This run uses the IHP SG13G2 PDK with a modified .lib file. The gates' delay, capacitance and power values were changed, so the results differ from those of the original IHP SG13G2. The other PDK files (.lef, .gds, wire RC) are unchanged.

<file path="src/rtl/mux_scan_sequencer.sv">
// rtl/mux_scan_sequencer.sv - round-robin scan sequencer for a 7-input sensor mux
//
// Purpose:
//    Steps through the enabled mux channels 0..5 in round-robin order. For each channel
//    it drives the mux select code, waits SETTLE_CYCLES, captures the mux output and
//    offers it downstream on a valid/ready handshake. Error-mode reads (select 5'b11111,
//    reported as channel 6) pre-empt channel reads.
//
// Ports:
//    clk           in   1       clock, all state changes on the rising edge
//    rst           in   1       synchronous reset, active high
//    enable        in   1       run scanning; low stops after the current sample
//    ch_mask       in   6       bit i set -> channel i is scanned
//    error_req     in   1       level request for an error-mode read
//    mux_select    out  5       select code driven to the mux
//    mux_data      in   DATA_W  mux output
//    sample_data   out  DATA_W  captured sample
//    sample_ch     out  3       channel of the sample (0..5, 6 = error read)
//    sample_valid  out  1       sample available
//    sample_ready  in   1       downstream accepts the sample
//    busy          out  1       sequencer is not idle
//    error_active  out  1       error read in progress or awaiting handshake

module mux_scan_sequencer #(
   parameter int SETTLE_CYCLES = 2,
   parameter int DATA_W        = 8
) (
   input  logic              clk,
   input  logic              rst,
   input  logic              enable,
   input  logic [5:0]        ch_mask,
   input  logic              error_req,
   output logic [4:0]        mux_select,
   input  logic [DATA_W-1:0] mux_data,
   output logic [DATA_W-1:0] sample_data,
   output logic [2:0]        sample_ch,
   output logic              sample_valid,
   input  logic              sample_ready,
   output logic              busy,
   output logic              error_active
);

   localparam logic [1:0] ST_IDLE       = 2'd0;
   localparam logic [1:0] ST_SETTLE     = 2'd1;
   localparam logic [1:0] ST_HOLD       = 2'd2;
   localparam logic [1:0] ST_ERR_SETTLE = 2'd3;

   // The counter only has to reach SETTLE_CYCLES-1.
   localparam int CNT_W = (SETTLE_CYCLES > 1) ? $clog2(SETTLE_CYCLES) : 1;
   localparam logic [CNT_W-1:0] CNT_LAST = CNT_W'(SETTLE_CYCLES - 1);

   localparam logic [2:0] ERR_CH  = 3'd6;
   localparam logic [4:0] SEL_ERR = 5'b11111;

   logic [1:0]        state_q, state_d;
   logic [CNT_W-1:0]  cnt_q, cnt_d;
   logic [2:0]        ptr_q, ptr_d;
   logic [2:0]        ch_q, ch_d;
   logic [4:0]        sel_q, sel_d;
   logic [DATA_W-1:0] data_q, data_d;
   logic [2:0]        sch_q, sch_d;
   logic              valid_q, valid_d;
   logic              err_q, err_d;

   logic [2:0]        pick_ch;
   logic              hit_hi;

   // Channel 0 shares the all-zero select code with the reset value.
   function automatic logic [4:0] sel_code(input logic [2:0] ch);
      case (ch)
         3'd0:    sel_code = 5'b00000;
         3'd1:    sel_code = 5'b00001;
         3'd2:    sel_code = 5'b00010;
         3'd3:    sel_code = 5'b00100;
         3'd4:    sel_code = 5'b01000;
         3'd5:    sel_code = 5'b10000;
         default: sel_code = 5'b00000;
      endcase
   endfunction

   // Lowest enabled channel at or above the pointer; if none, wrap to the lowest
   // enabled channel overall. Descending loops leave the lowest hit as the winner.
   always_comb begin
      pick_ch = 3'd0;
      hit_hi  = 1'b0;
      for (int i = 5; i >= 0; i--) begin
         if (ch_mask[3'(i)] && (3'(i) >= ptr_q)) begin
            pick_ch = 3'(i);
            hit_hi  = 1'b1;
         end
      end
      if (!hit_hi) begin
         for (int i = 5; i >= 0; i--) begin
            if (ch_mask[3'(i)]) begin
               pick_ch = 3'(i);
            end
         end
      end
   end

   always_comb begin
      state_d = state_q;
      cnt_d   = cnt_q;
      ptr_d   = ptr_q;
      ch_d    = ch_q;
      sel_d   = sel_q;
      data_d  = data_q;
      sch_d   = sch_q;
      valid_d = valid_q;
      err_d   = err_q;

      case (state_q)
         ST_IDLE: begin
            if (error_req) begin
               sel_d   = SEL_ERR;
               err_d   = 1'b1;
               cnt_d   = '0;
               state_d = ST_ERR_SETTLE;
            end else if (enable && (ch_mask != 6'd0)) begin
               ch_d    = pick_ch;
               sel_d   = sel_code(pick_ch);
               cnt_d   = '0;
               state_d = ST_SETTLE;
            end
         end

         ST_SETTLE: begin
            cnt_d = cnt_q + CNT_W'(1);
            // An error request abandons the channel read; ptr stays put so the
            // same channel is retried after the error sample.
            if (error_req) begin
               sel_d   = SEL_ERR;
               err_d   = 1'b1;
               cnt_d   = '0;
               state_d = ST_ERR_SETTLE;
            end else if (cnt_q == CNT_LAST) begin
               data_d  = mux_data;
               sch_d   = ch_q;
               valid_d = 1'b1;
               state_d = ST_HOLD;
            end
         end

         ST_ERR_SETTLE: begin
            cnt_d = cnt_q + CNT_W'(1);
            if (cnt_q == CNT_LAST) begin
               data_d  = mux_data;
               sch_d   = ERR_CH;
               valid_d = 1'b1;
               state_d = ST_HOLD;
            end
         end

         ST_HOLD: begin
            if (sample_ready) begin
               valid_d = 1'b0;
               state_d = ST_IDLE;
               if (sch_q == ERR_CH) begin
                  err_d = 1'b0;
               end else begin
                  ptr_d = (ch_q == 3'd5) ? 3'd0 : ch_q + 3'd1;
               end
            end
         end

         default: state_d = ST_IDLE;
      endcase
   end

   always_ff @(posedge clk) begin
      if (rst) begin
         state_q <= ST_IDLE;
         cnt_q   <= '0;
         ptr_q   <= 3'd0;
         ch_q    <= 3'd0;
         sel_q   <= 5'b00000;
         data_q  <= '0;
         sch_q   <= 3'd0;
         valid_q <= 1'b0;
         err_q   <= 1'b0;
      end else begin
         state_q <= state_d;
         cnt_q   <= cnt_d;
         ptr_q   <= ptr_d;
         ch_q    <= ch_d;
         sel_q   <= sel_d;
         data_q  <= data_d;
         sch_q   <= sch_d;
         valid_q <= valid_d;
         err_q   <= err_d;
      end
   end

   assign mux_select   = sel_q;
   assign sample_data  = data_q;
   assign sample_ch    = sch_q;
   assign sample_valid = valid_q;
   assign error_active = err_q;
   assign busy         = (state_q != ST_IDLE);

endmodule

</file>
<file path="config.mk">
export PLATFORM = ihp-sg13g2
export DESIGN_NAME = mux_scan_sequencer
export DESIGN_NICKNAME = d
export VERILOG_FILES = /design/src/rtl/mux_scan_sequencer.sv
export SDC_FILE = /design/constraint.sdc
export NUM_CORES = 1
export LEC_CHECK = 0
export BUFFER_PORTS_ARGS = -buffer_cell sg13g2_buf_2
export CORE_MARGIN = 30
export CORE_UTILIZATION = 40
export DETAILED_ROUTE_END_ITERATION = 16
export GPL_ROUTABILITY_DRIVEN = 1
export LIB_FILES = /design/modified/sg13g2_stdcell_typ_1p20V_25C.lib
export PLACE_DENSITY_LB_ADDON = 0.25
export RECOVER_POWER = 25
export SYNTH_ARGS = -nofsm -noshare
export SYNTH_HDL_FRONTEND = slang
export SYNTH_SLANG_ARGS = --single-unit
export TNS_END_PERCENT = 20
</file>
<file path="constraint.sdc">
create_clock -name clk -period 1.1 [get_ports clk]
set_input_delay 0 -clock clk [delete_from_list [all_inputs] [get_ports clk]]
set_output_delay 0 -clock clk [all_outputs]
set_load 0.005 [all_outputs]
</file>
<file path="ihp-sg13g2_excerpts/config.mk">
# Excerpt of ihp-sg13g2/config.mk
# A value set with ?= is a default, which the design's own settings replace.
export DONT_USE_CELLS += \
sg13g2_lgcp_1 \
sg13g2_sighold \
sg13g2_slgcp_1 \
sg13g2_dfrbp_2
export MIN_ROUTING_LAYER    ?= Metal2
export MAX_ROUTING_LAYER    ?= Metal5
</file>
<file path="ihp-sg13g2_excerpts/tech.lef">
# Excerpt of ihp-sg13g2/lef/sg13g2_tech.lef
LAYER Metal1
  TYPE ROUTING ;
  DIRECTION HORIZONTAL ;
  PITCH 0.42 ;
  WIDTH 0.16 ;
END Metal1
LAYER Metal2
  TYPE ROUTING ;
  DIRECTION VERTICAL ;
  PITCH 0.48 ;
  WIDTH 0.20 ;
END Metal2
LAYER Metal3
  TYPE ROUTING ;
  DIRECTION HORIZONTAL ;
  PITCH 0.42 ;
  WIDTH 0.20 ;
END Metal3
LAYER Metal4
  TYPE ROUTING ;
  DIRECTION VERTICAL ;
  PITCH 0.48 ;
  WIDTH 0.20 ;
END Metal4
LAYER Metal5
  TYPE ROUTING ;
  DIRECTION HORIZONTAL ;
  PITCH 0.42 ;
  WIDTH 0.20 ;
END Metal5
# Excerpt of ihp-sg13g2/lef/sg13g2_stdcell.lef
SITE CoreSite
  CLASS CORE ;
  SIZE 0.48 BY 3.78 ;
END CoreSite
</file>
<file path="ihp-sg13g2_excerpts/setRC.tcl">
# Excerpt of ihp-sg13g2/setRC.tcl
# kohm/um and pF/um, for estimates until the routed wires are extracted.
set_layer_rc -layer Metal2 -resistance 2.53519E-03 -capacitance 1.69121E-04
set_layer_rc -layer Metal3 -resistance 1.54329E-03 -capacitance 1.82832E-04
set_layer_rc -layer Metal4 -resistance 6.31424E-04 -capacitance 1.66454E-04
set_layer_rc -layer Metal5 -resistance 6.84051E-04 -capacitance 8.57431E-05
set_wire_rc -signal -resistance 2.07259E-03 -capacitance 1.73072E-04
set_wire_rc -clock -resistance 2.48603E-03 -capacitance 1.44812E-04
</file>
<file path="ihp-sg13g2_excerpts/modified/cells.lib">
/* Modified .lib (not the original IHP SG13G2 values) */
/* Excerpt of the modified library that the flow read. It holds, for a selection of cell families,
   the type with the most total area after synthesis of the first run. It also covers part of the
   worst setup path after synthesis of the first run. Some of that path's arcs have their delay
   table, with only the index points near the path's slews and loads. Of an arc's conditions, only
   those that set its delay on the path are kept. The other tables are samples, cut to their first
   index points. Everything else is left out. */
/* /design/modified/sg13g2_stdcell_typ_1p20V_25C.lib (modified) */
library (sg13g2_stdcell_typ_1p20V_25C) {
  delay_model : table_lookup;
  capacitive_load_unit (1,pf);
  leakage_power_unit : "1pW";
  time_unit : "1ns";
  voltage_unit : "1V";
  input_threshold_pct_fall : 50;
  input_threshold_pct_rise : 50;
  nom_voltage : 1.2;
  output_threshold_pct_fall : 50;
  output_threshold_pct_rise : 50;
  slew_lower_threshold_pct_fall : 20;
  slew_lower_threshold_pct_rise : 20;
  slew_upper_threshold_pct_fall : 80;
  slew_upper_threshold_pct_rise : 80;
  power_lut_template (POWER_7x7ds1) {
    variable_1 : input_transition_time;
    variable_2 : total_output_net_capacitance;
  }
  lu_table_template (TIMING_DELAY_7x7ds1) {
    variable_1 : input_net_transition;
    variable_2 : total_output_net_capacitance;
  }
  power_lut_template (passive_POWER_7x1ds1) {
    variable_1 : input_transition_time;
  }
  cell (sg13g2_a21oi_1) {
    area : 9.072;
    cell_leakage_power : 148.82;
    pin (Y) {
      direction : "output";
      function : "!((A1*A2)+B1)";
      timing () {
        related_pin : "A1";
        timing_sense : negative_unate;
        timing_type : combinational;
        cell_rise (TIMING_DELAY_7x7ds1) {
          index_1 ("0.0186, 0.0966, 0.174");
          index_2 ("0.001, 0.0234, 0.039");
          values ( \
            "0.0426883, 0.16262, 0.24455", \
            "0.0661095, 0.192157, 0.274473", \
            "0.0789303, 0.216991, 0.300355" \
          );
        }
      }
      internal_power () {
        related_pin : "B1";
        rise_power (POWER_7x7ds1) {
          index_1 ("0.0186, 0.0966");
          index_2 ("0.001, 0.0234");
          values ( \
            "0.00227092, 0.00272402", \
            "0.00221073, 0.00247201" \
          );
        }
      }
    }
    pin (A1) {
      direction : "input";
      capacitance : 0.00337559;
      rise_capacitance : 0.00334423;
      fall_capacitance : 0.00340695;
    }
    pin (A2) {
      direction : "input";
      capacitance : 0.00341543;
      rise_capacitance : 0.00346732;
      fall_capacitance : 0.00336354;
    }
    pin (B1) {
      direction : "input";
      capacitance : 0.00322368;
      rise_capacitance : 0.00330266;
      fall_capacitance : 0.00314472;
    }
  }
  cell (sg13g2_and2_1) {
    area : 9.072;
    cell_leakage_power : 235.313;
    pin (X) {
      direction : "output";
      function : "(A*B)";
      timing () {
        related_pin : "B";
        timing_sense : positive_unate;
        timing_type : combinational;
        cell_fall (TIMING_DELAY_7x7ds1) {
          index_1 ("0.0186, 0.0966, 0.174");
          index_2 ("0.001, 0.0234");
          values ( \
            "0.0559148, 0.107348", \
            "0.088603, 0.141065", \
            "0.109984, 0.163674" \
          );
        }
      }
    }
    pin (A) {
      direction : "input";
      capacitance : 0.00284767;
      rise_capacitance : 0.00284969;
      fall_capacitance : 0.00284563;
    }
    pin (B) {
      direction : "input";
      capacitance : 0.00284045;
      rise_capacitance : 0.00290024;
      fall_capacitance : 0.00278067;
    }
  }
  cell (sg13g2_buf_1) {
    area : 7.2576;
    cell_leakage_power : 148.928;
    pin (X) {
      direction : "output";
      function : "A";
    }
    pin (A) {
      direction : "input";
      capacitance : 0.00269343;
      rise_capacitance : 0.00272835;
      fall_capacitance : 0.00265852;
    }
  }
  cell (sg13g2_buf_8) {
    area : 23.5872;
    pin (X) {
      direction : "output";
      function : "A";
      timing () {
        related_pin : "A";
        timing_sense : positive_unate;
        timing_type : combinational;
        cell_fall (TIMING_DELAY_7x7ds1) {
          index_1 ("0.0186, 0.0966");
          index_2 ("0.001, 0.1872, 0.312");
          values ( \
            "0.0365637, 0.0745787, 0.0952952", \
            "0.0581148, 0.0968316, 0.117583" \
          );
        }
      }
    }
    pin (A) {
      direction : "input";
      capacitance : 0.0101933;
      rise_capacitance : 0.0103635;
      fall_capacitance : 0.010023;
    }
  }
  cell (sg13g2_dfrbpq_1) {
    area : 48.9888;
    cell_leakage_power : 1061.87;
    pin (Q) {
      direction : "output";
      function : "IQ";
      timing () {
        related_pin : "CLK";
        timing_sense : non_unate;
        timing_type : rising_edge;
        cell_fall (TIMING_DELAY_7x7ds1) {
          index_1 ("0.0186, 0.0966");
          index_2 ("0.001, 0.0234");
          values ( \
            "0.0956567, 0.129653", \
            "0.118974, 0.153049" \
          );
        }
      }
    }
    pin (CLK) {
      direction : "input";
      capacitance : 0.0034344;
      rise_capacitance : 0.00368199;
      fall_capacitance : 0.00314555;
      internal_power () {
        rise_power (passive_POWER_7x1ds1) {
          index_1 ("0.0186, 0.0966");
          values ( \
            "0.00640714, 0.00618309" \
          );
        }
      }
    }
    pin (D) {
      direction : "input";
      capacitance : 0.00176033;
      rise_capacitance : 0.00174782;
      fall_capacitance : 0.00177285;
    }
    pin (RESET_B) {
      direction : "input";
      capacitance : 0.00630746;
      rise_capacitance : 0.00631977;
      fall_capacitance : 0.00629719;
    }
    ff (IQ,IQN) {
      clear : "RESET_B'";
      clocked_on : "CLK";
      next_state : "D";
    }
  }
  cell (sg13g2_inv_1) {
    area : 5.4432;
    cell_leakage_power : 134.197;
    pin (Y) {
      direction : "output";
      function : "!(A)";
      timing () {
        related_pin : "A";
        timing_sense : negative_unate;
        timing_type : combinational;
        cell_rise (TIMING_DELAY_7x7ds1) {
          index_1 ("0.0186, 0.0966, 0.174");
          index_2 ("0.001, 0.0234, 0.039");
          values ( \
            "0.0211816, 0.0874438, 0.131981", \
            "0.0410284, 0.1312, 0.177512", \
            "0.0509431, 0.165861, 0.217574" \
          );
        }
      }
    }
    pin (A) {
      direction : "input";
      capacitance : 0.00321154;
      rise_capacitance : 0.0032695;
      fall_capacitance : 0.0031536;
    }
  }
  cell (sg13g2_mux2_1) {
    area : 18.144;
    cell_leakage_power : 532.092;
    pin (X) {
      direction : "output";
      function : "(!S*A0)+(S*A1)";
      timing () {
        related_pin : "S";
        timing_sense : negative_unate;
        timing_type : combinational;
        when : "(A0 * !A1)";
        cell_fall (TIMING_DELAY_7x7ds1) {
          index_1 ("0.0966, 0.174, 0.3294");
          index_2 ("0.001, 0.0234, 0.039");
          values ( \
            "0.171992, 0.237997, 0.274246", \
            "0.193266, 0.259153, 0.295551", \
            "0.223782, 0.289763, 0.326061" \
          );
        }
      }
    }
    pin (A0) {
      direction : "input";
      capacitance : 0.00269713;
      rise_capacitance : 0.00273832;
      fall_capacitance : 0.00265594;
    }
    pin (A1) {
      direction : "input";
      capacitance : 0.00279807;
      rise_capacitance : 0.00283909;
      fall_capacitance : 0.00275705;
    }
    pin (S) {
      direction : "input";
      capacitance : 0.0048988;
      rise_capacitance : 0.00494369;
      fall_capacitance : 0.00485391;
    }
  }
  cell (sg13g2_nand2_1) {
    area : 7.2576;
    cell_leakage_power : 131.618;
    pin (Y) {
      direction : "output";
      function : "!(A*B)";
      timing () {
        related_pin : "A";
        timing_sense : negative_unate;
        timing_type : combinational;
        cell_rise (TIMING_DELAY_7x7ds1) {
          index_1 ("0.0186, 0.0966");
          index_2 ("0.001, 0.0234, 0.039");
          values ( \
            "0.0161298, 0.0616708, 0.0923682", \
            "0.031031, 0.0919542, 0.123747" \
          );
        }
      }
      internal_power () {
        related_pin : "B";
        rise_power (POWER_7x7ds1) {
          index_1 ("0.0186, 0.0966, 0.174");
          index_2 ("0.001, 0.0234");
          values ( \
            "0.00140025, 0.00150616", \
            "0.00129074, 0.00140844", \
            "0.00137425, 0.00136417" \
          );
        }
      }
    }
    pin (A) {
      direction : "input";
      capacitance : 0.00317452;
      rise_capacitance : 0.0032204;
      fall_capacitance : 0.00312864;
    }
    pin (B) {
      direction : "input";
      capacitance : 0.00327593;
      rise_capacitance : 0.00340563;
      fall_capacitance : 0.00314622;
    }
  }
  cell (sg13g2_nor2_1) {
    area : 7.2576;
    cell_leakage_power : 205.65;
    pin (Y) {
      direction : "output";
      function : "!(A+B)";
    }
    pin (A) {
      direction : "input";
      capacitance : 0.00331434;
      rise_capacitance : 0.00328328;
      fall_capacitance : 0.00334541;
    }
    pin (B) {
      direction : "input";
      capacitance : 0.00318178;
      rise_capacitance : 0.00326212;
      fall_capacitance : 0.00310142;
    }
  }
  cell (sg13g2_nor3_2) {
    area : 16.3296;
    pin (Y) {
      direction : "output";
      function : "!(A+B+C)";
      timing () {
        related_pin : "B";
        timing_sense : negative_unate;
        timing_type : combinational;
        cell_rise (TIMING_DELAY_7x7ds1) {
          index_1 ("0.0186, 0.0966");
          index_2 ("0.001, 0.0468, 0.078");
          values ( \
            "0.0420534, 0.175107, 0.264319", \
            "0.0580083, 0.194017, 0.283582" \
          );
        }
      }
    }
    pin (A) {
      direction : "input";
      capacitance : 0.00627806;
      rise_capacitance : 0.00620636;
      fall_capacitance : 0.00634976;
    }
    pin (B) {
      direction : "input";
      capacitance : 0.00626946;
      rise_capacitance : 0.00626766;
      fall_capacitance : 0.00627125;
    }
    pin (C) {
      direction : "input";
      capacitance : 0.00607332;
      rise_capacitance : 0.00626003;
      fall_capacitance : 0.00588659;
    }
  }
  cell (sg13g2_o21ai_1) {
    area : 9.072;
    cell_leakage_power : 220.354;
    pin (Y) {
      direction : "output";
      function : "!((A1+A2)*B1)";
      timing () {
        related_pin : "A1";
        timing_sense : negative_unate;
        timing_type : combinational;
        cell_rise (TIMING_DELAY_7x7ds1) {
          index_1 ("0.0186, 0.0966");
          index_2 ("0.001, 0.0234, 0.039");
          values ( \
            "0.0661731, 0.221391, 0.327674", \
            "0.0943948, 0.253472, 0.360035" \
          );
        }
      }
    }
    pin (A1) {
      direction : "input";
      capacitance : 0.00364127;
      rise_capacitance : 0.00374131;
      fall_capacitance : 0.00354123;
    }
    pin (A2) {
      direction : "input";
      capacitance : 0.00360785;
      rise_capacitance : 0.00380974;
      fall_capacitance : 0.00340595;
    }
    pin (B1) {
      direction : "input";
      capacitance : 0.0034664;
      rise_capacitance : 0.00356359;
      fall_capacitance : 0.00336921;
    }
  }
  cell (sg13g2_or2_1) {
    area : 9.072;
    pin (X) {
      direction : "output";
      function : "(A+B)";
      timing () {
        related_pin : "A";
        timing_sense : positive_unate;
        timing_type : combinational;
        cell_fall (TIMING_DELAY_7x7ds1) {
          index_1 ("0.0186, 0.0966");
          index_2 ("0.001, 0.0234");
          values ( \
            "0.0843828, 0.143212", \
            "0.1111, 0.170678" \
          );
        }
      }
    }
    pin (A) {
      direction : "input";
      capacitance : 0.00259219;
      rise_capacitance : 0.00258227;
      fall_capacitance : 0.0026021;
    }
    pin (B) {
      direction : "input";
      capacitance : 0.00241198;
      rise_capacitance : 0.00246641;
      fall_capacitance : 0.00235753;
    }
  }
  cell (sg13g2_or2_2) {
    area : 10.8864;
    cell_leakage_power : 329.513;
    pin (X) {
      direction : "output";
      function : "(A+B)";
    }
    pin (A) {
      direction : "input";
      capacitance : 0.00257889;
      rise_capacitance : 0.00256659;
      fall_capacitance : 0.00259121;
    }
    pin (B) {
      direction : "input";
      capacitance : 0.00239781;
      rise_capacitance : 0.00245283;
      fall_capacitance : 0.00234278;
    }
  }
  cell (sg13g2_tiehi) {
    area : 7.2576;
    cell_leakage_power : 151.553;
    pin (L_HI) {
      direction : "output";
      function : "1";
    }
  }
  cell (sg13g2_xnor2_1) {
    area : 14.5152;
    cell_leakage_power : 508.342;
    pin (Y) {
      direction : "output";
      function : "!(A^B)";
      timing () {
        related_pin : "A";
        timing_sense : non_unate;
        timing_type : combinational;
        cell_rise (TIMING_DELAY_7x7ds1) {
          index_1 ("0.0186, 0.0966, 0.174");
          index_2 ("0.001, 0.0234, 0.039");
          values ( \
            "0.0310058, 0.106257, 0.157518", \
            "0.0467045, 0.124592, 0.176061", \
            "0.0564569, 0.140429, 0.192343" \
          );
        }
      }
    }
    pin (A) {
      direction : "input";
      capacitance : 0.00612775;
      rise_capacitance : 0.00616393;
      fall_capacitance : 0.00609157;
    }
    pin (B) {
      direction : "input";
      capacitance : 0.00554626;
      rise_capacitance : 0.00556947;
      fall_capacitance : 0.00552304;
    }
  }
}
</file>
Results with the modified .lib:
## Word level (Yosys, flattened, before mapping)

Index checks and enable logic that the tools add are counted.

- Logic and storage cells: 102
- Output and inout port bits: 19
- Register bits after elaboration: 27

- Add/sub/neg operators: 2
- Order comparisons: 4
- Eq/ne operators: 18
- Reductions and logical operators: 23
- Bitwise gates (word level): 2
- Multiplexer cells: 44

Operators with widths:

| kind | count |
|---|---|
| two-way mux 3 bit | 12 |
| one-hot mux 5 bit (5 select lines) | 1 |
| two-way mux 8 bit | 2 |
| one-hot mux 8 bit (2 select lines) | 1 |
| two-way mux 5 bit | 3 |
| two-way mux 1 bit | 13 |
| == test 3 bit (second input constant) | 4 |
| two-way mux 2 bit | 6 |
| != test 2 bit (second input constant) | 6 |
| AND reduction 3 bit | 4 |
| one-hot mux 5 bit (2 select lines) | 1 |
| one-hot mux 2 bit (4 select lines) | 1 |
| AND reduction 4 bit | 2 |
| nonzero test 2 bit | 4 |
| == test 3 x 2 -> 1 bit (second input constant) | 2 |
| greater-or-equal comparator 1 x 3 -> 1 bit (first input constant) | 2 |
| greater-or-equal comparator 2 x 3 -> 1 bit (first input constant) | 2 |
| one-hot mux 1 bit (3 select lines) | 2 |
| one-hot mux 3 bit (2 select lines) | 1 |
| AND reduction 2 bit | 3 |
| nonzero test 3 bit | 2 |
| nonzero test 6 bit | 1 |
| logical AND 1 bit | 5 |
| == test 2 bit (second input constant) | 2 |
| other kinds (10) | 11 |

## Longest topological paths before layout

Gate-level depths: netlist of the first run.

- Depth after elaboration: 16
- Mapped depth: 7
- Mapped depth without buffers: 5

## Worst setup path after synthesis of the first run

No wires, ideal clock.

- Kind: reg-to-reg
- Start point: register state_q[1]
- End point: register ch_q[1]
- Setup slack: 0.393 ns
- Cell stages (with the launch flop): 6
- Required time: 1.028 ns
- Clock period less this slack: 0.707 ns
- Arrival time: 0.635 ns
- Buffers on the path: 1
- Setup time: 0.072 ns
- Cells stage by stage: dfrbpq_1 > buf_8 > or2_1 > nor3_2 > mux2_1 > and2_1

- Word-level cells in the longest chain between the ends: 2

Ends and longest elaborated chain:

| element | RTL line | source |
|---|---|---|
| start, declared | 55 | `logic [1:0] state_q, state_d;` |
| start signal, assigned | 182 | `state_q <= state_d;` |
| logical NOT 2 bit | 112 | `case (state_q)` |
| AND reduction 3 bit (no source line) | -- |  |
| end signal, assigned | 185 | `ch_q <= ch_d;` |
| end, declared | 58 | `logic [2:0] ch_q, ch_d;` |

No other way between the ends.
A chain may end at the register's enable or synchronous reset.

## Worst setup path in the final report of the first run

- Start point: register ptr_q[2]
- End point: register ch_q[1]

- Word-level cells in the longest chain between the ends: 11
- Elaborated cells between the ends (all ways): 21

Ends and longest elaborated chain:

| element | RTL line | source |
|---|---|---|
| start, declared | 57 | `logic [2:0] ptr_q, ptr_d;` |
| start signal, assigned | 184 | `ptr_q <= ptr_d;` |
| greater-or-equal comparator 2 x 3 -> 1 bit | 87 | `if (ch_mask[3'(i)] && (3'(i) >= ptr_q)) begin` |
| logical AND 1 bit | 87 |  |
| two-way mux 2 bit | 87 |  |
| two-way mux 3 bit (3 in a row) | 87 |  |
| two-way mux 3 bit (4 in a row) | 94 | `if (ch_mask[3'(i)]) begin` |
| two-way mux 3 bit * | 92 | `if (!hit_hi) begin` |

Every way passes the cells marked *; elsewhere a longest branch is shown, timed or not.

## Use of the excerpt's cells after synthesis of the first run

Instances and area:

| library cell | count | area (um2) |
|---|---|---|
| dfrbpq_1 | 25 | 1,224.7 |
| a21oi_1 | 23 | 208.7 |
| nand2_1 | 24 | 174.2 |
| o21ai_1 | 13 | 117.9 |
| nor2_1 | 12 | 87.1 |
| inv_1 | 9 | 49.0 |
| buf_1 | 4 | 29.0 |
| and2_1 | 3 | 27.2 |
| buf_8 | 1 | 23.6 |
| mux2_1 | 1 | 18.1 |
| nor3_2 | 1 | 16.3 |
| xnor2_1 | 1 | 14.5 |
| or2_2 | 1 | 10.9 |
| or2_1 | 1 | 9.1 |
| tiehi | 1 | 7.3 |
| types not in the excerpt (8) | 31 | 330.1 |
| total | 151 | 2,347.8 |

## Slew, load and delay along the worst setup path after synthesis of the first run

No wires, ideal clock.

- Kind: reg-to-reg
- Clock arrival at the launching flip-flop: 0.0000 ns

Arcs:

| library cell | timing arc | transitions | input slew (ns) | load (pF) | cell delay (ns) | arrival at the output (ns) |
|---|---|---|---|---|---|---|
| dfrbpq_1 | CLK to Q | rise to fall | 0.0000 | 0.0100 | 0.1038 | 0.1038 |
| buf_8 | A to X | fall to fall | 0.0250 | 0.0317 | 0.0446 | 0.1484 |
| or2_1 | A to X | fall to fall | 0.0160 | 0.0182 | 0.1285 | 0.2769 |
| nor3_2 | B to Y | fall to rise | 0.0655 | 0.0214 | 0.1116 | 0.3886 |
| mux2_1 | S to X | rise to fall | 0.1111 | 0.0028 | 0.1812 | 0.5698 |
| and2_1 | B to X | fall to fall | 0.0362 | 0.0018 | 0.0651 | 0.6348 |

- Arrival time: 0.6348 ns
- Required time: 1.0278 ns
- Setup slack: 0.3930 ns

Results with the modified .lib:
==> results of run 1 <==
-- synth_stat cells --
master / count / area share
nor4_1: 1 / 0.0046
and2_1: 3 / 0.012
tiehi: 1 / 0.0031
a221oi_1: 4 / 0.025
or2_1: 1 / 0.0039
nand3_1: 3 / 0.012
o21ai_1: 13 / 0.050
dfrbpq_1: 25 / 0.52
nand3b_1: 2 / 0.011
a21oi_1: 23 / 0.089
a22oi_1: 2 / 0.0092
nor3_2: 1 / 0.0070
a21o_1: 4 / 0.022
nor2_1: 12 / 0.037
or2_2: 1 / 0.0046
buf_1: 4 / 0.012
buf_8: 1 / 0.010
mux2_1: 1 / 0.0077
xnor2_1: 1 / 0.0062
inv_1: 9 / 0.021
nand2_1: 24 / 0.074
nand2b_1: 7 / 0.027
nor2b_1: 8 / 0.031
-- cells in the final DEF (no fill, tap or decap), drive strengths merged --
master and instances:
a21o 4, a21oi 23, a221oi 4, a22oi 2
and2 3, buf 47, dfrbpq 25, dlygate4sd3 2
inv 12, mux2 1, nand2 24, nand2b 7
nand3 3, nand3b 2, nor2 12, nor2b 8
nor3 1, nor4 1, o21ai 13, or2 2
tiehi 25, xnor2 1
-- report_power, final --
group / internal, mW / switching [mW] / total, mW
clock: 0.119 / 0.225 / 0.344
combinational: 0.0587 / 0.107 / 0.166
sequential: 0.742 / 0.0184 / 0.761
total: 0.920 / 0.350 / 1.27
-- state kept, by name, summed over array words and instances, names as in the netlist --
register / count
sample_data: 8
mux_select: 4
ptr_q: 3
sample_ch: 3
ch_q: 2
state_q: 2
cnt_q: 1
error_active: 1
sample_valid: 1
-- worst min-delay path, cell delays in order --
cell	delay (ps)
buf_2	30
nand2_1	20
a21oi_1	40
-- metal layers --
metal | routed length (µm) | vias up
Metal1 | - | 645
Metal3 | 2130 | 12
Metal5 | 0 | -
Metal2 | 2660 | 497
Metal4 | 80 | 0
-- worst paths after layout --
check	from	endpoint	slack (ps)	cells past startpoint
setup / recovery	ptr_q[2]	ch_q[1]	340	5
hold / removal	mux_data[4]	sample_data[4]	9	3
setup reg to reg	ptr_q[2]	ch_q[1]	340	5
hold reg to reg	sample_valid	sample_valid	190	2
-- logic make-up (layout without fill, tap and decap cells) --
logic type | Yosys count | in the layout
AOI/OAI and AO/OA | 46 | 46
xor gates and xnor gates | 1 | 1
buffers and inverters | 14 | 61
DFF | 25 | 25
muxes | 1 | 1
other | 1 | 25
and+or+nand+nor | 63 | 63
-- area by class of cell --
cell class	instances	area [µm²]	area share
Clock buffer	5	72.6	0.0247
Clock inverter	3	16.3	0.00555
Inverter	9	49.0	0.0166
Multi-Input combinational cell	111	1010	0.345
Sequential cell	25	1220	0.416
Tie cell	25	181	0.0617
Timing Repair Buffer	44	385	0.131
-- repair_timing --
action                    in CTS  in global routing
resized for setup              0                  0
hold buffers                   2                  0
hold endpoints to repair       2                  0
setup buffers                  0                  0
==> metrics.md, run 1 <==
| Metric | Value |
|---|---|
| Max Clk Rate | `roughly 1300 MHz` |
| Routed wire length | `4.87 mm` |
| GR Util All Layers | `0.0372` |
| Placed insts | `~210` |
| Fin crit share | `0.695` |
| CTS Buffer Depth | `2` |
| Metal2 Use GR | `0.0952` |
| Max-fanout violation count | `0` |
| Min Clock Period, post-route | `765 ps` |
| Main combinational cell family by area after synthesis | `simple AND/OR/NAND/NOR gates` |
| Vias | `1154` |
| Final Non-Filler Cells | `222` |
| Total chip power | `1.27 mW` |
| TritonCTS clock tree | `built` |
| Hold_ws | `between 8 and 9 ps` |
| Final setup violation count | `0` |
| Drt pass-1 iters | `4` |
| Cells along the critical path | `nand2b_1 -> a21o_1 -> o21ai_1 -> mux2_1 -> and2_1` |
| Detailed-placement wirelength estimate | `approximately 4.0 mm` |
| Fraction of synthesized cell area in xor and xnor cells | `0.00618` |
| Core Util, Final | `0.510` |
| Share of layout cells above drive strength 1 | `0.149` |
| Gr ovfl total | `0` |
| CP Class | `reg2reg` |
| Setup TNS | `0 ps` |
| LEAKAGE | `449 nW` |
| Hold Fails Final Rpt | `0` |
| Status | `finished clean` |
| Vias in the first global route | `1208` |
| Post-Syn Instances | `151` |
| Placed Instance Area | `2840 µm²` |
| CP max stage delay | `180 ps` |
| Final Max Slew Viols | `0` |
| Metal4 Use GR | `0.000507` |
| First-pass GRT wire length | `7.44 mm` |
| Iter 0 DRT Violations | `48` |
| WP buf/inv | `0` |
| Mapped cell area | `2350 µm²` |
| RSZ-0062 raised after global routing | `no` |
| Arrival time worst endpoint | `810 ps` |
| Hold crit path type | `in2reg` |
| PnR worst setup slack | `335 ps` |
| Layout area overhead | `25.3%` |
| Worst slack at placement | `337 ps` |
| Total CTS buffers | `5` |
| Worst skew pair latency | `110 ps` |
| Mux share of post-synthesis cell area | `0.00773` |
| Nets | `240` |
| Setup crit end kind | `flop` |
| DR WL/cell | `around 22 µm` |
| Via density | `about 5.2` |
| Relative slew slack | `0.912` |
| Root buffer cell | `buf_4` |
| Die Height | `about 140 µm` |
| Worst vdd ir | `3.66 mV` |
| Worst path required time | `1140 ps` |
| Port bufs | `37` |
| ANT cells | `0` |
| Starting Density | `0.407` |
| Drt drc | `0` |
| Worst-margin pin slew | `roughly 220 ps` |
| Grt peak-use layer | `Metal2` |
| Final non-filler cell area | `2940 µm²` |
| Sequential share of the synthesized area | `0.522` |
| Tap cells | `0` |
| Top Family by Delay on Critical Path | `compound AO/OA/AOI/OAI gates` |
| Initial antenna violation count | `0` |
| Layout fillers | `367` |
| Register clock-pin slew on the reported worst setup and hold paths | `30 ps` |
| Syn avg cell area | `15.5 µm²` |
| Crit path max fanout | `6` |
| Metal3 usage | `0.0574` |
| Power per cell area | `432 nW/µm²` |
| Width of the die | `around 140 µm` |
| Sink Count | `25` |
| CP max-delay cell | `o21ai_1` |
| Critical Path Source Type | `flop` |
| Synth cell types | `23` |
| H-Tree Level Count | `2` |
| Clock skew | `2.51 ps` |
| Largest net degree at the start of global routing | `9` |
| Core area | `5770 µm²` |
| Simple-gate share of the synthesized area | `0.223` |
| Synth Warn # | `1` |
| IO Pins | `38` |
| Post-synthesis compound-gate area fraction | `0.195` |
| Post-route ant nets | `0` |
| FP Rows | `20` |
| Die ar. | `18700 µm²` |
| Max_cap viols | `0` |
| GPL Wtd Cong | `0.529` |
| Seq cells post-synth | `25` |
Note: power is estimated with default switching activity, not from simulation.
==> run 2: changes to the inputs <==
- clock period: 1.1 -> 0.8 ns (I/O delays scaled with it)
Results with the modified .lib:
==> run 2 against run 1 <==
Die area unchanged. Via count up 0.87%. Power up 37%. Non-clock buffer count up 1. Global-route usage about the same. Wire length up 0.16%. Hold slack worse by 4.0 ps. Critical endpoint unchanged. Largest power group unchanged.
==> metrics.md, run 2 (same netlist as run 1, synthesis figures left out) <==
| Metric | Value |
|---|---|
| Setup repair bufs after CTS | `0 (unchanged)` |
| Relative slew slack | `0.929 (+0.0165)` |
| Comb power frac | `0.127 (-0.003)` |
| Hold Fails Final Rpt | `0 (unchanged)` |
| CP Class | `reg2reg` |
| Worst skew pair latency | `110 ps (about the same)` |
| LEAKAGE | `459 nW (+2.3%)` |
| Max_cap viols | `0 (unchanged)` |
| Wire length on Metal2 | `2.60 mm (-2.0%)` |
| Final setup violation count | `0 (unchanged)` |
| Placed Instance Area | `2860 µm² (+0.51%)` |
| GPL Wtd Cong | `0.522 (-1.2%)` |
| Worst-margin pin slew | `179 ps (-41.3 ps)` |
| IO Pins | `38 (unchanged)` |
| Nets | `241 (+0.42%)` |
| Max-fanout violation count | `0 (unchanged)` |
| Detailed-placement wirelength estimate | `4.02 mm (-0.49%)` |
| Iter 0 DRT Violations | `47 (-2.1%)` |
| Worst vdd ir | `6.82 mV (+86%)` |
| Arrival time worst endpoint | `790 ps (-20 ps)` |
| Crit path max fanout | `7 (+1)` |
| Core Util, Final | `0.511 (+0.000629)` |
| Drt pass-1 iters | `4 (unchanged)` |
| FP Rows | `20 (unchanged)` |
| Core area | `5770 µm² (unchanged)` |
| Sink Count | `25 (unchanged)` |
| Setup crit end kind | `flop` |
| Metal3 WL | `2.20 mm (+3.1%)` |
| Post-route ant nets | `0 (unchanged)` |
| Area of the multi-input gates | `1010 µm² (unchanged)` |
| Status | `finished clean` |
| ANT cells | `0 (unchanged)` |
| Drt drc | `0 (unchanged)` |
| Metal4 WL | `77 µm (-3.8%)` |
| First-pass GRT wire length | `7.39 mm (-0.67%)` |
| Root buffer cell | `buf_4` |
| Fin crit share | `0.937 (+0.242)` |
| TritonCTS clock tree | `built` |
| Port bufs | `37 (unchanged)` |
| Register clock-pin slew on the reported worst setup and hold paths | `30 ps (about the same)` |
| Critical Path Source Type | `flop` |
| CTS Buffer Depth | `2 (unchanged)` |
| Switching Share | `0.275 (-0.00116)` |
| Vias | `1164 (+0.87%)` |
| Worst path required time | `840 ps (-300 ps)` |
| Vias in the first global route | `1195 (-1.1%)` |
| Routed wire length | `4.88 mm (+0.16%)` |
| Die Height | `137 µm (unchanged)` |
| Leading cell types in the layout, fill and taps excluded | `buf_2, tiehi, nand2_1, dfrbpq_1, a21oi_1` |
| Layout area overhead | `25.5%` |
| Final Max Slew Viols | `0 (unchanged)` |
| Total CTS buffers | `5 (unchanged)` |
| Largest net degree at the start of global routing | `9 (unchanged)` |
| Tap cells | `0 (unchanged)` |
| Power per cell area | `592 nW/µm² (+37%)` |
| Gr ovfl total | `0 (unchanged)` |
| Setup TNS | `0 ps (unchanged)` |
| Final non-filler cell area | `2950 µm² (+0.12%)` |
| Worst slack at placement | `47.9 ps (-289 ps)` |
| FF+latch area | `1230 µm² (+0.15%)` |
| Via density | `5.22 (+0.41%)` |
| Width of the die | `137 µm (unchanged)` |
| Psw | `479 µW (+37%)` |
| H-Tree Level Count | `2 (unchanged)` |
| RSZ-0062 raised after global routing | `no` |
| Clock skew | `2.85 ps (+0.335 ps)` |
| Commonest non-fill, non-tap cell in the layout | `buf_2` |
| Min Clock Period, post-route | `750 ps (-14.7 ps)` |
| Clock power share | `0.269 (-0.002)` |
| Layout fillers | `345 (-6.0%)` |
| Register share of total power | `0.604 (+0.005)` |
| Largest register FFs | `8 (unchanged)` |
| Cell-internal power | `1.26 mW (+37%)` |
| Initial antenna violation count | `0 (unchanged)` |
| Share of layout cells above drive strength 1 | `0.161 (+0.0128)` |
| Hold crit path type | `in2reg` |
| Starting Density | `0.407 (unchanged)` |
| Die ar. | `18700 µm² (unchanged)` |
| Max Clk Rate | `1330 MHz (+2.0%)` |
| PnR worst setup slack | `50.1 ps (-285 ps)` |
| Total chip power | `1.74 mW (+37%)` |
| DR WL/cell | `21.9 µm (-0.28%)` |
| GR Util All Layers | `0.0368 (-0.000331)` |
[run 2: changes by cell type in the layout (fill, tap and decap cells not counted), sizes merged]
cell,change
buf,+2
dlygate4sd3,-1
[run 2: power by group through the flow]
stage | Combinational, mW | Clock [mW] | Sequential, mW
2_1_floorplan | 0.139 | 0 | 1.05
3_3_place_gp | 0.220 | 0 | 1.06
3_5_place_dp | 0.222 | 0 | 1.06
4_1_cts | 0.224 | 0.493 | 1.05
5_1_grt | 0.253 | 0.537 | 1.06
6_report | 0.221 | 0.469 | 1.05
[run 2: metrics by stage]
step / cells / hold WS [ps]
3_3_place_gp: 214 / 116
3_5_place_dp: 214 / 118
2_1_floorplan: 175 / 78.9
4_1_cts: 222 / 0.535
5_1_grt: 223 / 3.72
6_report: 223 / 4.95
[run 2: what timing repair did]
action | 4_1_cts | 5_1_grt
endpoints found under the hold margin | 0 | 1
hold buffers | 0 | 1
setup endpoints to repair | 0 | 5
resized for setup | 0 | 2
[run 2: final cells by class]
type | instances | area share
clock inverters | 3 | 0.00554
multi-input cells | 111 | 0.344
inverters | 9 | 0.0166
flip-flops and latches | 25 | 0.416
tie cells | 25 | 0.0616
repair buffers | 45 | 0.131
clock buffers | 5 | 0.0246
[run 2: path summary, 6_finish.rpt]
path / start / endpoint / slack [ps] / cells past startpoint
setup / recovery: state_q[1] / ch_q[1] / 50 / 4
hold / removal: rst / mux_select[1] / 5 / 2
setup reg to reg: state_q[1] / ch_q[1] / 50 / 4
hold reg to reg: sample_valid / sample_valid / 190 / 2
[run 2: routing by layer]
metal | track usage | part of all wire | up-vias
Metal4 | 0 | 0.016 | 0
Metal2 | 0.0904 | 0.53 | 498
Metal1 | - | - | 651
Metal3 | 0.0603 | 0.45 | 15
Metal5 | 0 | 0 | -
[run 2: critical path, cell delays in order (launching register included)]
cell and delay [ps]:
dfrbpq_1 140, or2_1 150, nor3_2 140, mux2_1 190, and2_1 70
==> run 3: changes to the inputs <==
- REMOVE_ABC_BUFFERS: not set -> 1
Results with the modified .lib:
==> run 3 against run 2 <==
Setup slack better by 0.94 ps. Fmax up 0.13%. First-iteration DRC count down 13%. Cell count up 0.90%. Sequential share of layout area down 0.32 points. Wire length up 6.4%.
==> metrics.md, run 3 (same netlist as run 1, synthesis figures left out) <==
| Metric | Value |
|---|---|
| Status | `finished clean` |
| CP max stage delay | `190 ps (about the same)` |
| Layout area overhead | `26.3%` |
| Min Clock Period, post-route | `749 ps (-0.942 ps)` |
| Worst skew pair latency | `110 ps (about the same)` |
| Max_cap viols | `0 (unchanged)` |
| Arrival time worst endpoint | `790 ps (about the same)` |
| LEAKAGE | `452 nW (-1.5%)` |
| Wire length on Metal2 | `2.93 mm (+13%)` |
| Root buffer cell | `buf_4` |
| Hold crit path type | `in2reg` |
| Top Family by Delay on Critical Path | `simple AND/OR/NAND/NOR gates` |
| Die Height | `137 µm (unchanged)` |
| Largest net degree at the start of global routing | `9 (unchanged)` |
| Vias in the first global route | `1246 (+4.3%)` |
| Drt drc | `0 (unchanged)` |
| Commonest non-fill, non-tap cell in the layout | `buf_2` |
| Critical Path Source Type | `flop` |
| Post-route ant nets | `0 (unchanged)` |
| Tap cells | `0 (unchanged)` |
| Largest register FFs | `8 (unchanged)` |
| Vias | `1212 (+4.1%)` |
| CP max-delay cell | `mux2_1` |
| Setup TNS | `0 ps (unchanged)` |
| Worst vdd ir | `2.80 mV (-59%)` |
| Fin crit share | `0.936 (-0.00118)` |
| Worst path required time | `840 ps (about the same)` |
| Share of layout cells above drive strength 1 | `0.164 (+0.00301)` |
| Total CTS buffers | `5 (unchanged)` |
| CP Class | `reg2reg` |
| Final setup violation count | `0 (unchanged)` |
| Leading cell types in the layout, fill and taps excluded | `buf_2, dfrbpq_1, tiehi` |
| Hold_ws | `3.84 ps (-1.11 ps)` |
| WP buf/inv | `0 (unchanged)` |
| Setup crit end kind | `flop` |
| Hold Path Stages | `3 (+1)` |
| RSZ-0062 raised after global routing | `no` |
| GPL Wtd Cong | `0.517 (-1.1%)` |
| Relative slew slack | `0.939 (+0.0104)` |
| Final Non-Filler Cells | `225 (+0.90%)` |
| Placed Instance Area | `2860 µm² (unchanged)` |
| Hold EP | `sample_data[2]` |
| DR WL/cell | `23.1 µm (+5.5%)` |
| Clock skew | `3.37 ps (+0.518 ps)` |
| ANT cells | `0 (unchanged)` |
| First-pass GRT wire length | `7.99 mm (+8.2%)` |
| Worst-margin pin slew | `153 ps (-26.1 ps)` |
| Initial antenna violation count | `0 (unchanged)` |
| Detailed-placement wirelength estimate | `4.30 mm (+7.0%)` |
| Worst-case reg-to-reg path depth | `4 (unchanged)` |
| Reg-to-reg startpoint | `state_q[0]` |
| Max layer used | `Metal4` |
| R2R Setup Slk | `50 ps (about the same)` |
| Via density | `5.39 (+3.2%)` |
| Core Util, Final | `0.514 (+0.00314)` |
| TritonCTS clock tree | `built` |
| Crit path max fanout | `6 (-1)` |
| Gr ovfl total | `0 (unchanged)` |
| Cells along the critical path | `or2_1 -> nor3_2 -> mux2_1 -> and2_1` |
| Port bufs | `37 (unchanged)` |
| Final non-filler cell area | `2960 µm² (+0.62%)` |
| Routed wire length | `5.19 mm (+6.4%)` |
| Metal4 WL | `68 µm (-12%)` |
| Drt pass-1 iters | `4 (unchanged)` |
| Nets | `243 (+0.83%)` |
| Layout fillers | `349 (+1.2%)` |
| Die ar. | `18700 µm² (unchanged)` |
| FP Rows | `20 (unchanged)` |
| Power per cell area | `596 nW/µm² (+0.65%)` |
| Width of the die | `137 µm (unchanged)` |
| Hold Fails Final Rpt | `0 (unchanged)` |
| Max Clk Rate | `1340 MHz (+0.13%)` |
| Metal3 WL | `2.19 mm (-0.46%)` |
| IO Pins | `38 (unchanged)` |
| Max-fanout violation count | `0 (unchanged)` |
| HP Start | `mux_data[2]` |
| Placed insts | `214 (unchanged)` |
| Sink Count | `25 (unchanged)` |
| CTS Buffer Depth | `2 (unchanged)` |
| Starting Density | `0.407 (unchanged)` |
| Final Max Slew Viols | `0 (unchanged)` |
| Core area | `5770 µm² (unchanged)` |
| GR Util All Layers | `0.0400 (+0.00320)` |
| PnR worst setup slack | `51.0 ps (+0.942 ps)` |
| Total chip power | `1.77 mW (+1.3%)` |
| Iter 0 DRT Violations | `41 (-13%)` |
| H-Tree Level Count | `2 (unchanged)` |
| R2r endpoint | `ch_q[1]` |
| Worst slack at placement | `24.7 ps (-23.2 ps)` |
| Register clock-pin slew on the reported worst setup and hold paths | `30 ps (about the same)` |
## run 3: tightest hold or removal path: stages
cell and delay (ps):
buf_2 30, nand2_1 20, a21oi_1 40
## run 3: area by class of cell
class	count	area [µm²]	share of cell area
timing repair buffer	47	403	0.136
inverter	9	49.0	0.0165
sequential	25	1220	0.413
tie	25	181	0.0612
clock inverter	3	16.3	0.00551
multi-input combinational	111	1020	0.343
clock buffer	5	72.6	0.0245
## run 3: what timing repair did
action	4_1_cts	5_1_grt
setup buffers	0	2
hold endpoints to repair	3	0
gates resized for setup	0	2
endpoints found under the setup margin	0	5
hold buffers	1	0
## run 3: layer usage
metal	up-vias	track usage
Metal5	-	0
Metal4	0	0
Metal3	15	0.0603
Metal2	544	0.105
Metal1	653	-
## run 3: worst max path at each step
stage                           from             to  slack (ps)  depth (start not counted)
after floorplan           state_q[1]        ch_q[1]          90                          4
after global placement      ptr_q[2]  mux_select[0]          60                          6
after detailed placement    ptr_q[0]  mux_select[2]          20                          5
after CTS                   ptr_q[0]  mux_select[2]          20                          5
after global routing        ptr_q[2]  mux_select[1]           2                          6
final                     state_q[0]        ch_q[1]          50                          4
## run 3: power breakdown
| group | internal, mW | switching (mW) |
|---|---|---|
| clock | 0.163 | 0.319 |
| sequential | 1.02 | 0.0283 |
| combinational | 0.0828 | 0.151 |
| total | 1.27 | 0.498 |
